**config.mk**
```make
export PLATFORM = ihp-sg13g2
export DESIGN_NAME = dmx_rx_flat
export DESIGN_NICKNAME = d
export VERILOG_FILES = /design/src/rtl/dmx_rx_if.sv /design/src/rtl/dmx_rx.sv /design/src/flat_wrapper.sv
export SDC_FILE = /design/constraint.sdc
export NUM_CORES = 1
export LEC_CHECK = 0
export BUFFER_PORTS_ARGS = -buffer_cell sg13g2_buf_1
export CAP_MARGIN = 20
export CORE_MARGIN = 20
export CORE_UTILIZATION = 40
export CTS_CLUSTER_DIAMETER = 150
export CTS_CLUSTER_SIZE = 4
export DETAILED_ROUTE_END_ITERATION = 10
export GPL_TIMING_DRIVEN = 0
export MAX_ROUTING_LAYER = Metal4
export PLACE_DENSITY = 0.59
export SYNTH_ARGS = -nofsm -noshare
export SYNTH_HDL_FRONTEND = slang
export SYNTH_SLANG_ARGS = --single-unit
```
**constraint.sdc**
```tcl
create_clock -name clk -period 2.4 [get_ports clk]
set_input_delay 0.36 -clock clk [delete_from_list [all_inputs] [get_ports clk]]
set_output_delay 0.36 -clock clk [all_outputs]
set_load 0.05 [all_outputs]
```
**src/rtl/dmx_rx_if.sv**
```systemverilog
// DMX512 receiver output bundle: slot RAM write port and frame status.
// The receiver drives master; the RAM/copy logic listens on slave.
interface dmx_rx_if;
    logic       wr_en;
    logic [9:0] wr_addr;
    logic [7:0] wr_data;
    logic [7:0] start_code;
    logic       frame_done;
    logic [9:0] slot_count;
    logic       framing_err;
    logic       busy;

    modport master (
        output wr_en, wr_addr, wr_data, start_code,
        output frame_done, slot_count, framing_err, busy
    );
    modport slave (
        input wr_en, wr_addr, wr_data, start_code,
        input frame_done, slot_count, framing_err, busy
    );
endinterface

```
**src/rtl/dmx_rx.sv**
```systemverilog
// DMX512 line receiver: BREAK/MAB detect, 8N2 deserialiser, slot RAM writer.
// Frames end on the zero byte the next BREAK looks like, or after the last slot.
module dmx_rx #(
    parameter int CLK_FREQ     = 12090000,
    parameter int BAUD_RATE    = 250000,
    parameter int BREAK_MIN_US = 88,
    parameter int MAX_SLOTS    = 512
) (
    input  logic     clk,
    input  logic     rst,
    input  logic     rx,
    input  logic     enable,
    dmx_rx_if.master bus
);
    localparam int BIT_TIME  = CLK_FREQ / BAUD_RATE;
    localparam int HALF_BIT  = BIT_TIME / 2;
    localparam int BREAK_MIN = (CLK_FREQ / 1000000) * BREAK_MIN_US;
    localparam int BRK_LOW   = 9 * BIT_TIME + HALF_BIT;
    localparam int CNT_MAX   = (BREAK_MIN > BRK_LOW) ? BREAK_MIN : BRK_LOW;
    localparam int CW        = $clog2(CNT_MAX + 1);

    typedef enum logic [2:0] {
        S_IDLE, S_BREAK, S_MAB, S_START, S_DATA, S_STOP, S_WAIT
    } state_t;

    state_t        state, state_n;
    logic [CW-1:0] cnt, cnt_n;
    logic [2:0]    bit_idx, bit_n;
    logic [7:0]    shreg, sh_n;
    logic [9:0]    slot_idx, slot_n;
    logic          pend, pend_n;
    logic          rx_m, rx_s;

    logic       wr_en_q, wr_en_n;
    logic [9:0] wr_addr_q, wr_addr_n;
    logic [7:0] wr_data_q, wr_data_n;
    logic [7:0] sc_q, sc_n;
    logic       fd_q, fd_n;
    logic [9:0] cnt_q, cnt_out_n;
    logic       fe_q, fe_n;

    logic tick_half, tick_bit, stop_tick;

    assign tick_half = (cnt == CW'(HALF_BIT - 1));
    assign tick_bit  = (cnt == CW'(BIT_TIME - 1));
    assign stop_tick = enable && (state == S_STOP) && tick_bit;

    always_ff @(posedge clk or posedge rst) begin
        if (rst) begin
            rx_m      <= 1'b1;
            rx_s      <= 1'b1;
            state     <= S_IDLE;
            cnt       <= '0;
            bit_idx   <= '0;
            shreg     <= '0;
            slot_idx  <= '0;
            pend      <= 1'b0;
            wr_en_q   <= 1'b0;
            wr_addr_q <= '0;
            wr_data_q <= '0;
            sc_q      <= '0;
            fd_q      <= 1'b0;
            cnt_q     <= '0;
            fe_q      <= 1'b0;
        end else begin
            rx_m      <= rx;
            rx_s      <= rx_m;
            state     <= state_n;
            cnt       <= cnt_n;
            bit_idx   <= bit_n;
            shreg     <= sh_n;
            slot_idx  <= slot_n;
            pend      <= pend_n;
            wr_en_q   <= wr_en_n;
            wr_addr_q <= wr_addr_n;
            wr_data_q <= wr_data_n;
            sc_q      <= sc_n;
            fd_q      <= fd_n;
            cnt_q     <= cnt_out_n;
            fe_q      <= fe_n;
        end
    end

    always_comb begin
        state_n = state;
        cnt_n   = cnt;
        bit_n   = bit_idx;
        sh_n    = shreg;
        slot_n  = slot_idx;
        pend_n  = 1'b0;
        if (!enable) begin
            state_n = S_IDLE;
        end else begin
            unique case (state)
                S_IDLE: begin
                    if (!rx_s) begin
                        state_n = S_BREAK;
                        cnt_n   = '0;
                    end
                end
                S_BREAK: begin
                    if (rx_s)
                        state_n = (cnt >= CW'(BREAK_MIN)) ? S_MAB : S_IDLE;
                    else if (cnt < CW'(BREAK_MIN))
                        cnt_n = cnt + 1'b1;
                end
                S_MAB: begin
                    if (!rx_s) begin
                        state_n = S_START;
                        cnt_n   = '0;
                        slot_n  = '0;
                    end
                end
                S_START: begin
                    if (tick_half) begin
                        cnt_n = '0;
                        bit_n = '0;
                        if (!rx_s)
                            state_n = S_DATA;
                        else
                            state_n = (slot_idx == '0) ? S_MAB : S_WAIT;
                    end else begin
                        cnt_n = cnt + 1'b1;
                    end
                end
                S_DATA: begin
                    if (tick_bit) begin
                        cnt_n = '0;
                        sh_n  = {rx_s, shreg[7:1]};
                        bit_n = bit_idx + 3'd1;
                        if (bit_idx == 3'd7)
                            state_n = S_STOP;
                    end else begin
                        cnt_n = cnt + 1'b1;
                    end
                end
                S_STOP: begin
                    if (!tick_bit) begin
                        cnt_n = cnt + 1'b1;
                    end else if (rx_s) begin
                        slot_n = slot_idx + 10'd1;
                        if (slot_idx == 10'(MAX_SLOTS)) begin
                            state_n = S_IDLE;
                            pend_n  = 1'b1;
                        end else begin
                            state_n = S_WAIT;
                        end
                    end else begin
                        // Line has been low since the start bit edge.
                        state_n = S_BREAK;
                        cnt_n   = CW'(BRK_LOW);
                    end
                end
                S_WAIT: begin
                    if (!rx_s) begin
                        state_n = S_START;
                        cnt_n   = '0;
                    end
                end
                default: state_n = S_IDLE;
            endcase
        end
    end

    always_comb begin
        wr_en_n   = 1'b0;
        wr_addr_n = wr_addr_q;
        wr_data_n = wr_data_q;
        sc_n      = sc_q;
        fd_n      = 1'b0;
        cnt_out_n = cnt_q;
        fe_n      = 1'b0;
        if (enable && pend) begin
            fd_n      = 1'b1;
            cnt_out_n = '0;
        end
        if (stop_tick) begin
            if (rx_s) begin
                if (slot_idx == '0) begin
                    sc_n = shreg;
                end else begin
                    wr_en_n   = 1'b1;
                    wr_addr_n = slot_idx - 10'd1;
                    wr_data_n = shreg;
                end
            end else begin
                fe_n = 1'b1;
                if (slot_idx > 10'd1) begin
                    fd_n      = 1'b1;
                    cnt_out_n = slot_idx - 10'd1;
                end
            end
        end
    end

    assign bus.wr_en       = wr_en_q;
    assign bus.wr_addr     = wr_addr_q;
    assign bus.wr_data     = wr_data_q;
    assign bus.start_code  = sc_q;
    assign bus.frame_done  = fd_q;
    assign bus.slot_count  = cnt_q;
    assign bus.framing_err = fe_q;
    assign bus.busy        = (state != S_IDLE);
endmodule
```
**src/flat_wrapper.sv**
```systemverilog
// flat-port wrapper written by rule: the top's interface ports become plain ports
module dmx_rx_flat 
#(
    parameter int CLK_FREQ     = 12090000,
    parameter int BAUD_RATE    = 250000,
    parameter int BREAK_MIN_US = 88,
    parameter int MAX_SLOTS    = 512
)
  (clk, rst, rx, enable, bus_wr_en, bus_wr_addr, bus_wr_data, bus_start_code, bus_frame_done, bus_slot_count, bus_framing_err, bus_busy);
  dmx_rx_if bus_i ();
  input  logic clk;
  input  logic rst;
  input  logic rx;
  input  logic enable;
  output wire logic [$bits(bus_i.wr_en)-1:0] bus_wr_en;
  output wire logic [$bits(bus_i.wr_addr)-1:0] bus_wr_addr;
  output wire logic [$bits(bus_i.wr_data)-1:0] bus_wr_data;
  output wire logic [$bits(bus_i.start_code)-1:0] bus_start_code;
  output wire logic [$bits(bus_i.frame_done)-1:0] bus_frame_done;
  output wire logic [$bits(bus_i.slot_count)-1:0] bus_slot_count;
  output wire logic [$bits(bus_i.framing_err)-1:0] bus_framing_err;
  output wire logic [$bits(bus_i.busy)-1:0] bus_busy;
  assign bus_wr_en = bus_i.wr_en;
  assign bus_wr_addr = bus_i.wr_addr;
  assign bus_wr_data = bus_i.wr_data;
  assign bus_start_code = bus_i.start_code;
  assign bus_frame_done = bus_i.frame_done;
  assign bus_slot_count = bus_i.slot_count;
  assign bus_framing_err = bus_i.framing_err;
  assign bus_busy = bus_i.busy;
  dmx_rx #(.CLK_FREQ(CLK_FREQ), .BAUD_RATE(BAUD_RATE), .BREAK_MIN_US(BREAK_MIN_US), .MAX_SLOTS(MAX_SLOTS)) u_core (.clk(clk), .rst(rst), .rx(rx), .enable(enable), .bus(bus_i));
endmodule
```
==> results of run 1 <==
==> routing by layer <==
layer	part of all wire [%]	routed length (µm)	vias to the layer above	GRT usage [%]
Metal5	0	0	-	-
Metal4	1.1	135	0	0
Metal3	47	5790	35	9.78
Metal1	-	-	1555	-
Metal2	52	6380	1402	14.5
==> stage by stage <==
stage	setup WS (ns)	hold WS, ns	setup TNS (ns)	total power (W)	instance area [µm²]
finish	0.241	0.129	0	0.00274	7740
detailed placement	0.273	0.189	0	0.00191	7330
global placement	-0.0786	0.187	-4.41	0.00190	7120
global route	0.0827	0.0893	0	0.00282	7740
CTS	0.261	0.122	0	0.00276	7740
floorplan	0.494	0.184	0	0.00187	6800
==> flip-flops by register name, summed over array words and instances, names as in the netlist, 3 cells and up <==
signal	count
u_core.cnt	11
u_core.bus.slot_count	10
u_core.bus.wr_addr	10
u_core.slot_idx	10
u_core.bus.start_code	8
u_core.bus.wr_data	8
u_core.shreg	8
u_core.bit_idx	3
u_core.state	3
==> worst reg2reg max path, delay by kind of cell (launching register included) <==
family	cells	stage delay [ns]
DFF	1	0.25
buffers and inverters	6	0.95
and+or+nand+nor	2	0.43
AOI/OAI and AO/OA	4	0.39
==> cell usage in the layout, fill, tap and decap left out, types with 2 or more instances in the layout <==
master | netlist | final
a21o_1 | 3 | 3
a21oi_1 | 9 | 9
a22oi_1 | 6 | 6
and2_1 | 5 | 5
and3_1 | 4 | 4
buf_1 | 8 | 81
buf_2 | 2 | 2
buf_4 | 6 | 7
buf_8 | 3 | 19
dfrbpq_1 | 77 | 77
inv_1 | 18 | 21
mux2_1 | 25 | 25
nand2_1 | 30 | 30
nand2b_1 | 10 | 10
nand3_1 | 21 | 21
nand3b_1 | 6 | 6
nand4_1 | 5 | 5
nor2_1 | 29 | 29
nor2b_1 | 6 | 6
nor3_1 | 9 | 9
nor4_1 | 11 | 11
nor4_2 | 2 | 2
o21ai_1 | 53 | 53
or2_1 | 8 | 8
or4_1 | 2 | 2
xnor2_1 | 13 | 13
==> how the worst min path moves through the flow <==
stage / endpoint / slack [ns] / cells after the start
floorplan: u_core.rx_s$_DFF_PP1_ / 0.18 / 0
global placement: u_core.rx_s$_DFF_PP1_ / 0.19 / 0
detailed placement: u_core.rx_s$_DFF_PP1_ / 0.19 / 0
CTS: u_core.rx_m$_DFF_PP1_ / 0.12 / 2
global route: u_core.rx_m$_DFF_PP1_ / 0.09 / 2
finish: u_core.rx_m$_DFF_PP1_ / 0.13 / 2
==> kinds of logic (layout without fill, tap and decap cells) <==
group | count (synthesis) | count (layout)
and+or+nand+nor | 150 | 150
xor gates and xnor gates | 14 | 14
AOI/OAI and AO/OA | 72 | 72
DFF | 77 | 77
buffers and inverters | 37 | 130
muxes | 25 | 25
==> layout make-up <==
cell class | count | area, µm²
buffer | 19 | 234
inverter | 18 | 98.0
multi-input combinational | 261 | 2700
sequential | 77 | 3770
clock buffer | 17 | 392
timing repair buffer | 73 | 530
fill | 962 | 8480
clock inverter | 3 | 16.3
==> where the power goes <==
group          switching, W  internal, W
logic             0.0000745    0.0000417
clock network      0.000342     0.000506
registers         0.0000173      0.00175
==> flow_metrics.env, run 1 <==
export IMPL_first_pass_iters=4
export IMPL_status="finished with violations"
export IMPL_htreeDepth=4
export IMPL_ant_nets=0
export IMPL_grt_max_degree=17
export IMPL_violations="fanout limit"
export IMPL_netlist_instances=375
export IMPL_root_buffer="buf_4"
export IMPL_die_area_um2=29000
export IMPL_synth_common_cells="dfrbpq_1, o21ai_1, nand2_1"
export IMPL_dp_cells=448
export IMPL_grt_ovfl_total=0
export IMPL_synth_compound_area_share_pct=10.0
export IMPL_hpwl_um=9250
export IMPL_p_per_area_nw_per_um2=353
export IMPL_syn_area_um2=6800
export IMPL_critPathMaxFanout=8
export IMPL_fin_crit_ns=2.16
export IMPL_clk_pin_slew_ns=0.03
export IMPL_slew_headroom_pct=83.7
export IMPL_ir_drop_mv=2.78
export IMPL_portBuffers=43
export IMPL_grt_usage_pct=8.24
export IMPL_postRouteWirelength_um=12300
export IMPL_grt_pass1_wl_um=19600
export IMPL_cp_depth=12
export IMPL_initial_core_util_pct=41.9
export IMPL_tap_cell_count=0
export IMPL_antenna_found_initial=0
export IMPL_fin_cells=468
export IMPL_regToRegStartpoint="u_core.cnt[0]$_DFFE_PP0P_"
export IMPL_finalHoldViolations=0
export IMPL_synth_mux_area_fraction_pct=6.67
export IMPL_timing_worst_setup_path_type="reg -> reg"
export IMPL_synthXorXnorAreaFrac_pct=2.99
export IMPL_area_delta_synth_final_pct=13.8
export IMPL_path_cells="nand3_1 > nor4_2 > buf_4 > buf_1 > a22oi_1 > o21ai_1 > buf_2 > buf_1 > buf_8 > buf_1 > o21ai_1 > o21ai_1"
export IMPL_rsz0062_at_grt="false"
export IMPL_layout_drive_gt1_share_pct=6.62
export IMPL_cts_max_path_buffers=2
export IMPL_core_area_um2=16200
export IMPL_synth_nets=379
export IMPL_end_kind="flip-flop"
export IMPL_synth_most_common_cell="dfrbpq_1"
export IMPL_synth_top_area_share_pct=55.4
export IMPL_tightest_slew_ns=0.410
export IMPL_endpoint="u_core.cnt[1]$_DFFE_PP0P_"
export IMPL_postCtsSetupBuffers=0
export IMPL_ios=44
export IMPL_final_util_pct=47.7
export IMPL_viasPerCell=6.39
export IMPL_p_leak_nw=565
export IMPL_cp_num_buf_inv=6
export IMPL_drt_iter0_markers=133
export IMPL_fin_nets=471
export IMPL_r2r_end="u_core.cnt[1]$_DFFE_PP0P_"
export IMPL_synth_area_leaders="dfrbpq_1, o21ai_1, mux2_1"
export IMPL_drc=0
export IMPL_hold_path_class="in -> reg"
export IMPL_period_share_pct=90.0
export IMPL_yosys_warnings=1
export IMPL_fp_dieH_um=170
export IMPL_slowest_stage="dfrbpq_1"
export IMPL_syn_mean_instance_area_um2=18.1
export IMPL_clock_latency_ns=0.34
export IMPL_reg2reg_depth=12
export IMPL_setup_viol=0
export IMPL_yosys_area_share_simple_pct=20.0
export IMPL_slowest_delay_ns=0.25
export IMPL_core_rowCount=33
export IMPL_cts_tree="built"
export IMPL_holdCritStartpoint="rx"
export IMPL_die_w_um=170
export IMPL_arrival_ns=2.36
export IMPL_regToRegSetupSlack_ns=0.24
export IMPL_antenna_cells=0
export IMPL_synth_seq_cells=77
export IMPL_synth_largest_area_cell="dfrbpq_1"
export IMPL_max_freq_mhz=463
export IMPL_wire_per_inst_um=26.3
export IMPL_synth_top_flop_cell="dfrbpq_1"
export IMPL_vias=2992
export IMPL_cts_resized=0
export IMPL_cts_sinks=77
export IMPL_synth_comb_area_leader="simple AND/OR/NAND/NOR gates"
export IMPL_hold_buffers=0
export IMPL_cts_buffers=17
export IMPL_crit_required_ns=2.60
export IMPL_slew_viol_final=0
export IMPL_startpoint_type="flip-flop"
export IMPL_grt_pass1_vias=3077
export IMPL_yosysSeqAreaShare_pct=55.4
export IMPL_fin_skew_ns=0.0126
export IMPL_synth_cell_type_count=30
export IMPL_crit_family="buffers and inverters"
export IMPL_startpoint="u_core.cnt[0]$_DFFE_PP0P_"
export IMPL_maxCapViolCount=0
export IMPL_drv_fanout=1
export IMPL_place_congestion=0.568
Power figures use the tool's default switching activity.
==> run 2: changes to the inputs <==
- CORE_UTILIZATION: 40 -> 45
- CTS_BUF_LIST: default -> sg13g2_buf_16
- PLACE_DENSITY: 0.59 -> 0.68
- clock period: 2.4 -> 1.9 ns (I/O delays scaled with it)
==> flow_metrics.env, run 2 (synthesized netlist as in run 1, its figures left out) <==
export IMPL_slew_viol_final=0
export IMPL_area_delta_synth_final_pct=20.0
export IMPL_crit_required_ns=1.98
export IMPL_finalHoldViolations=0
export IMPL_maxCapViolCount=0
export IMPL_timing_worst_setup_path_type="reg -> reg"
export IMPL_place_area_um2=7330
export IMPL_p_leak_nw=444
export IMPL_p_per_area_nw_per_um2=516
export IMPL_final_cell_mix="buf_1, dfrbpq_1, o21ai_1, nand2_1, nor2_1"
export IMPL_setup_viol=0
export IMPL_htreeDepth=4
export IMPL_place_congestion=0.570
export IMPL_end_kind="flip-flop"
export IMPL_vias=3045
export IMPL_cts_sinks=77
export IMPL_first_pass_iters=4
export IMPL_drc=0
export IMPL_clk_pin_slew_ns=0.02
export IMPL_period_share_pct=93.1
export IMPL_routed_wl_metal3_um=5450
export IMPL_ios=44
export IMPL_grt_pass1_wl_um=19900
export IMPL_slowest_delay_ns=0.25
export IMPL_wire_per_inst_um=26.4
export IMPL_fin_nets=474
export IMPL_root_buffer="buf_16"
export IMPL_grt_ovfl_total=0
export IMPL_hpwl_um=9060
export IMPL_ir_drop_mv=8.01
export IMPL_portBuffers=43
export IMPL_tightest_slew_ns=0.468
export IMPL_startpoint_type="flip-flop"
export IMPL_die_area_um2=26600
export IMPL_ant_nets=0
export IMPL_fin_skew_ns=0.0121
export IMPL_clock_latency_ns=0.22
export IMPL_antenna_cells=0
export IMPL_arrival_ns=1.84
export IMPL_max_freq_mhz=566
export IMPL_slew_headroom_pct=81.3
export IMPL_hold_path_class="in -> reg"
export IMPL_cts_buffers=17
export IMPL_violations="fanout limit"
export IMPL_core_rowCount=31
export IMPL_final_common_cell="buf_1"
export IMPL_die_w_um=163
export IMPL_tns_ns=0
export IMPL_fin_crit_ns=1.77
export IMPL_grt_max_degree=17
export IMPL_cts_max_path_buffers=2
export IMPL_antenna_found_initial=0
export IMPL_tap_cell_count=0
export IMPL_initial_core_util_pct=47.4
export IMPL_grt_pass1_vias=3089
export IMPL_drv_fanout=1
export IMPL_layout_drive_gt1_share_pct=7.64
export IMPL_wl_metal2_um=6440
export IMPL_cts_tree="built"
export IMPL_post_route_cell_area_um2=8170
export IMPL_viasPerCell=6.46
export IMPL_hold_buffers=0
export IMPL_critPathMaxFanout=8
export IMPL_path_cells="or4_1 > nor4_2 > buf_4 > buf_2 > a22oi_1 > o21ai_1 > buf_2 > buf_4 > buf_8 > buf_2 > o21ai_1 > o21ai_1"
export IMPL_fp_dieH_um=163
export IMPL_core_area_um2=14300
export IMPL_top_register="u_core.cnt"
export IMPL_postRouteWirelength_um=12400
export IMPL_wl_metal4_um=540
export IMPL_largest_reg_flops=11
export IMPL_rsz0062_at_grt="false"
export IMPL_slowest_stage="or4_1"
export IMPL_status="finished with violations"
export IMPL_drt_iter0_markers=169
export IMPL_grt_usage_pct=9.18
==> run 2: changes by cell type in the layout (fill, tap and decap cells not counted) <==
cell      change
dfrbpq_2      +1
buf_2         +2
nor4_1        -1
buf_16       +17
buf_8        -16
nor4_2        +1
dfrbpq_1      -1
==> run 2: layout make-up <==
class,instances,area [µm²]
multi-input cells,261,2710
fillers,733,6180
flip-flops and latches,77,3770
clock inverters,3,16.3
repair buffers,76,562
clock buffers,17,771
inverters,18,98.0
plain buffers,19,234
==> run 2: critical path, delay by kind of cell (launching register included) <==
| kind | cells | cell delay (ns) |
|---|---|---|
| AO/OA/AOI/OAI | 4 | 0.35 |
| AND/OR/NAND/NOR | 2 | 0.38 |
| flip-flops | 1 | 0.21 |
| buffers and inverters | 6 | 0.70 |
==> run 2: layer usage <==
| metal | vias up | track usage (%) | share of wire [%] |
|---|---|---|---|
| Metal1 | 1557 | - | - |
| Metal2 | 1398 | 17.3 | 52 |
| Metal3 | 90 | 9.82 | 44 |
| Metal4 | 0 | 0.173 | 4.3 |
| Metal5 | - | - | 0 |
==> run 2: power breakdown <==
group,internal (W),switching (W),total [W]
logic,0.0000539,0.0000933,0.000147
registers,0.00222,0.0000227,0.00225
clock network,0.00129,0.000531,0.00182
total,0.00357,0.000647,0.00422
==> run 2: worst paths after layout <==
kind | slack [ns] | endpoint | depth (start not counted) | startpoint
setup / recovery | 0.13 | u_core.cnt[6]$_DFFE_PP0P_ | 12 | u_core.cnt[8]$_DFFE_PP0P_
setup reg to reg | 0.13 | u_core.cnt[6]$_DFFE_PP0P_ | 12 | u_core.cnt[8]$_DFFE_PP0P_
hold / removal | 0.18 | u_core.rx_m$_DFF_PP1_ | 2 | rx
hold reg to reg | 0.20 | u_core.rx_s$_DFF_PP1_ | 0 | u_core.rx_m$_DFF_PP1_
max in group asynchronous | 0.89 | u_core.bus.start_code[7]$_DFFE_PP0P_ | 5 | rst
min in group asynchronous | 0.67 | u_core.bit_idx[0]$_DFFE_PP0P_ | 4 | rst
==> run 2: metrics by stage <==
stage	hold slack (ns)	cells	setup WS (ns)	total power, W	util [%]
floorplan	0.184	375	0.0693	0.00236	-
global placement	0.187	418	-0.458	0.00240	49.6
detailed placement	0.192	448	-0.218	0.00241	51.1
CTS	0.170	469	0.0112	0.00424	56.7
global route	0.183	471	0.0194	0.00432	56.9
finish	0.182	471	0.132	0.00422	56.9
==> run 2: timing repair <==
action,CTS,global route
setup buffers,1,2
setup endpoints to repair,7,13
pin swaps,1,3
resized for setup,3,3
hold endpoints to repair,0,0
==> run 3: changes to the inputs <==
- CTS_BUF_LIST: sg13g2_buf_16 -> sg13g2_buf_4 sg13g2_buf_8
==> flow_metrics.env, run 3 (synthesized netlist as in run 1, its figures left out) <==
export IMPL_final_common_cell="buf_1"
export IMPL_ios=44
export IMPL_portBuffers=43
export IMPL_timing_worst_setup_path_type="reg -> reg"
export IMPL_critPathMaxFanout=8
export IMPL_max_freq_mhz=556
export IMPL_slowest_delay_ns=0.25
export IMPL_hold_path_class="in -> reg"
export IMPL_clk_pin_slew_ns=0.03
export IMPL_slew_viol_final=0
export IMPL_antenna_cells=0
export IMPL_htreeDepth=4
export IMPL_hold_buffers=0
export IMPL_viasPerCell=6.38
export IMPL_cts_sinks=77
export IMPL_drc=0
export IMPL_core_area_um2=14300
export IMPL_p_leak_nw=451
export IMPL_violations="fanout limit"
export IMPL_clock_latency_ns=0.33
export IMPL_hpwl_um=9060
export IMPL_root_buffer="buf_4"
export IMPL_slowest_stage="or4_1"
export IMPL_final_cell_mix="buf_1, dfrbpq_1, o21ai_1, nand2_1, nor2_1"
export IMPL_total_power_w=0.00344
export IMPL_slew_headroom_pct=81.4
export IMPL_wl_metal4_um=317
export IMPL_cts_max_path_buffers=2
export IMPL_regToRegSetupSlack_ns=0.10
export IMPL_period_share_pct=94.6
export IMPL_vias=3006
export IMPL_tns_ns=0
export IMPL_wire_per_inst_um=26.0
export IMPL_startpoint_type="flip-flop"
export IMPL_fin_crit_ns=1.80
export IMPL_tightest_slew_ns=0.466
export IMPL_ir_drop_mv=12.2
export IMPL_cts_buffers=17
export IMPL_crit_top_cell="buf_2"
export IMPL_rsz0062_at_grt="false"
export IMPL_status="finished with violations"
export IMPL_die_w_um=163
export IMPL_fillers=784
export IMPL_final_util_pct=54.3
export IMPL_first_pass_iters=4
export IMPL_antenna_found_initial=0
export IMPL_p_per_area_nw_per_um2=442
export IMPL_maxCapViolCount=0
export IMPL_routed_wl_metal3_um=5480
export IMPL_arrival_ns=2.00
export IMPL_fp_dieH_um=163
export IMPL_grt_max_degree=17
export IMPL_largest_reg_flops=11
export IMPL_path_cells="or4_1 > nor4_2 > buf_4 > buf_2 > a22oi_1 > o21ai_1 > buf_2 > buf_2 > buf_8 > buf_2 > o21ai_1 > o21ai_1"
export IMPL_drt_iter0_markers=177
export IMPL_top_register="u_core.cnt"
export IMPL_drv_fanout=1
export IMPL_place_congestion=0.570
export IMPL_initial_core_util_pct=47.4
export IMPL_grt_usage_pct=9.05
export IMPL_fin_skew_ns=0.00545
export IMPL_end_kind="flip-flop"
export IMPL_grt_pass1_vias=3084
export IMPL_tap_cell_count=0
export IMPL_wl_metal2_um=6460
export IMPL_area_delta_synth_final_pct=14.5
export IMPL_grt_pass1_wl_um=19800
export IMPL_fin_nets=474
export IMPL_ant_nets=0
export IMPL_cts_tree="built"
export IMPL_finalHoldViolations=0
export IMPL_grt_ovfl_total=0
export IMPL_crit_required_ns=2.10
export IMPL_postRouteWirelength_um=12300
export IMPL_die_area_um2=26600
export IMPL_core_rowCount=31
export IMPL_setup_viol=0
export IMPL_layout_drive_gt1_share_pct=8.28
[run 3: cell types whose count changed in the layout (fill, tap and decap cells not counted)]
cell,change
buf_16,-17
buf_2,+1
buf_8,+16
dfrbpq_1,-2
dfrbpq_2,+2
nor2_1,-1
nor2_2,+1
[run 3: power breakdown]
group | internal, W | switching, W | total, W
registers | 0.00222 | 0.0000225 | 0.00224
logic | 0.0000534 | 0.0000930 | 0.000146
clock network | 0.000638 | 0.000416 | 0.00105
total | 0.00291 | 0.000531 | 0.00344
[run 3: layer usage]
metal,vias up,GRT usage [%],part of all wire [%]
Metal3,70,10.2,45
Metal5,-,-,0
Metal4,0,0,2.6
Metal2,1377,16.6,53
Metal1,1559,-,-
[run 3: stage by stage]
stage | hold WS (ns) | setup WS (ns) | instance area (µm²) | instances
CTS | 0.0417 | 0.00707 | 7750 | 469
detailed placement | 0.192 | -0.218 | 7330 | 448
finish | 0.0583 | 0.102 | 7790 | 471
global route | 0.0244 | 0.0105 | 7790 | 471
floorplan | 0.184 | 0.0693 | 6800 | 375
global placement | 0.187 | -0.458 | 7120 | 418
[run 3: critical path: cells and delay by family, from the launching register on]
kind | cells | cell delay, ns
buffers and inverters | 6 | 0.74
AND/OR/NAND/NOR | 2 | 0.38
flip-flops | 1 | 0.21
AO/OA/AOI/OAI | 4 | 0.35
[run 3: area by class of cell]
| type | instances | area [µm²] | area share [%] |
|---|---|---|---|
| inverter | 18 | 98.0 | 1.26 |
| clock inverter | 3 | 16.3 | 0.210 |
| timing repair buffer | 76 | 557 | 7.15 |
| clock buffer | 17 | 392 | 5.03 |
| buffer | 19 | 234 | 3.00 |
| sequential | 77 | 3780 | 48.5 |
| multi-input combinational | 261 | 2710 | 34.8 |
[run 3: final timing paths]
kind | from | cells past startpoint | to
max | u_core.cnt[7]$_DFFE_PP0P_ | 12 | u_core.cnt[6]$_DFFE_PP0P_
min | rx | 2 | u_core.rx_m$_DFF_PP1_
max reg2reg | u_core.cnt[7]$_DFFE_PP0P_ | 12 | u_core.cnt[6]$_DFFE_PP0P_
min reg2reg | u_core.rx_m$_DFF_PP1_ | 0 | u_core.rx_s$_DFF_PP1_
max in group asynchronous | rst | 5 | u_core.bus.wr_addr[9]$_DFFE_PP0P_
min in group asynchronous | rst | 4 | u_core.bit_idx[0]$_DFFE_PP0P_
[run 3: what timing repair did]
action,in CTS,in global routing
endpoints found under the setup margin,9,17
setup buffers,1,2
pin swaps,1,2
resized for setup,3,5
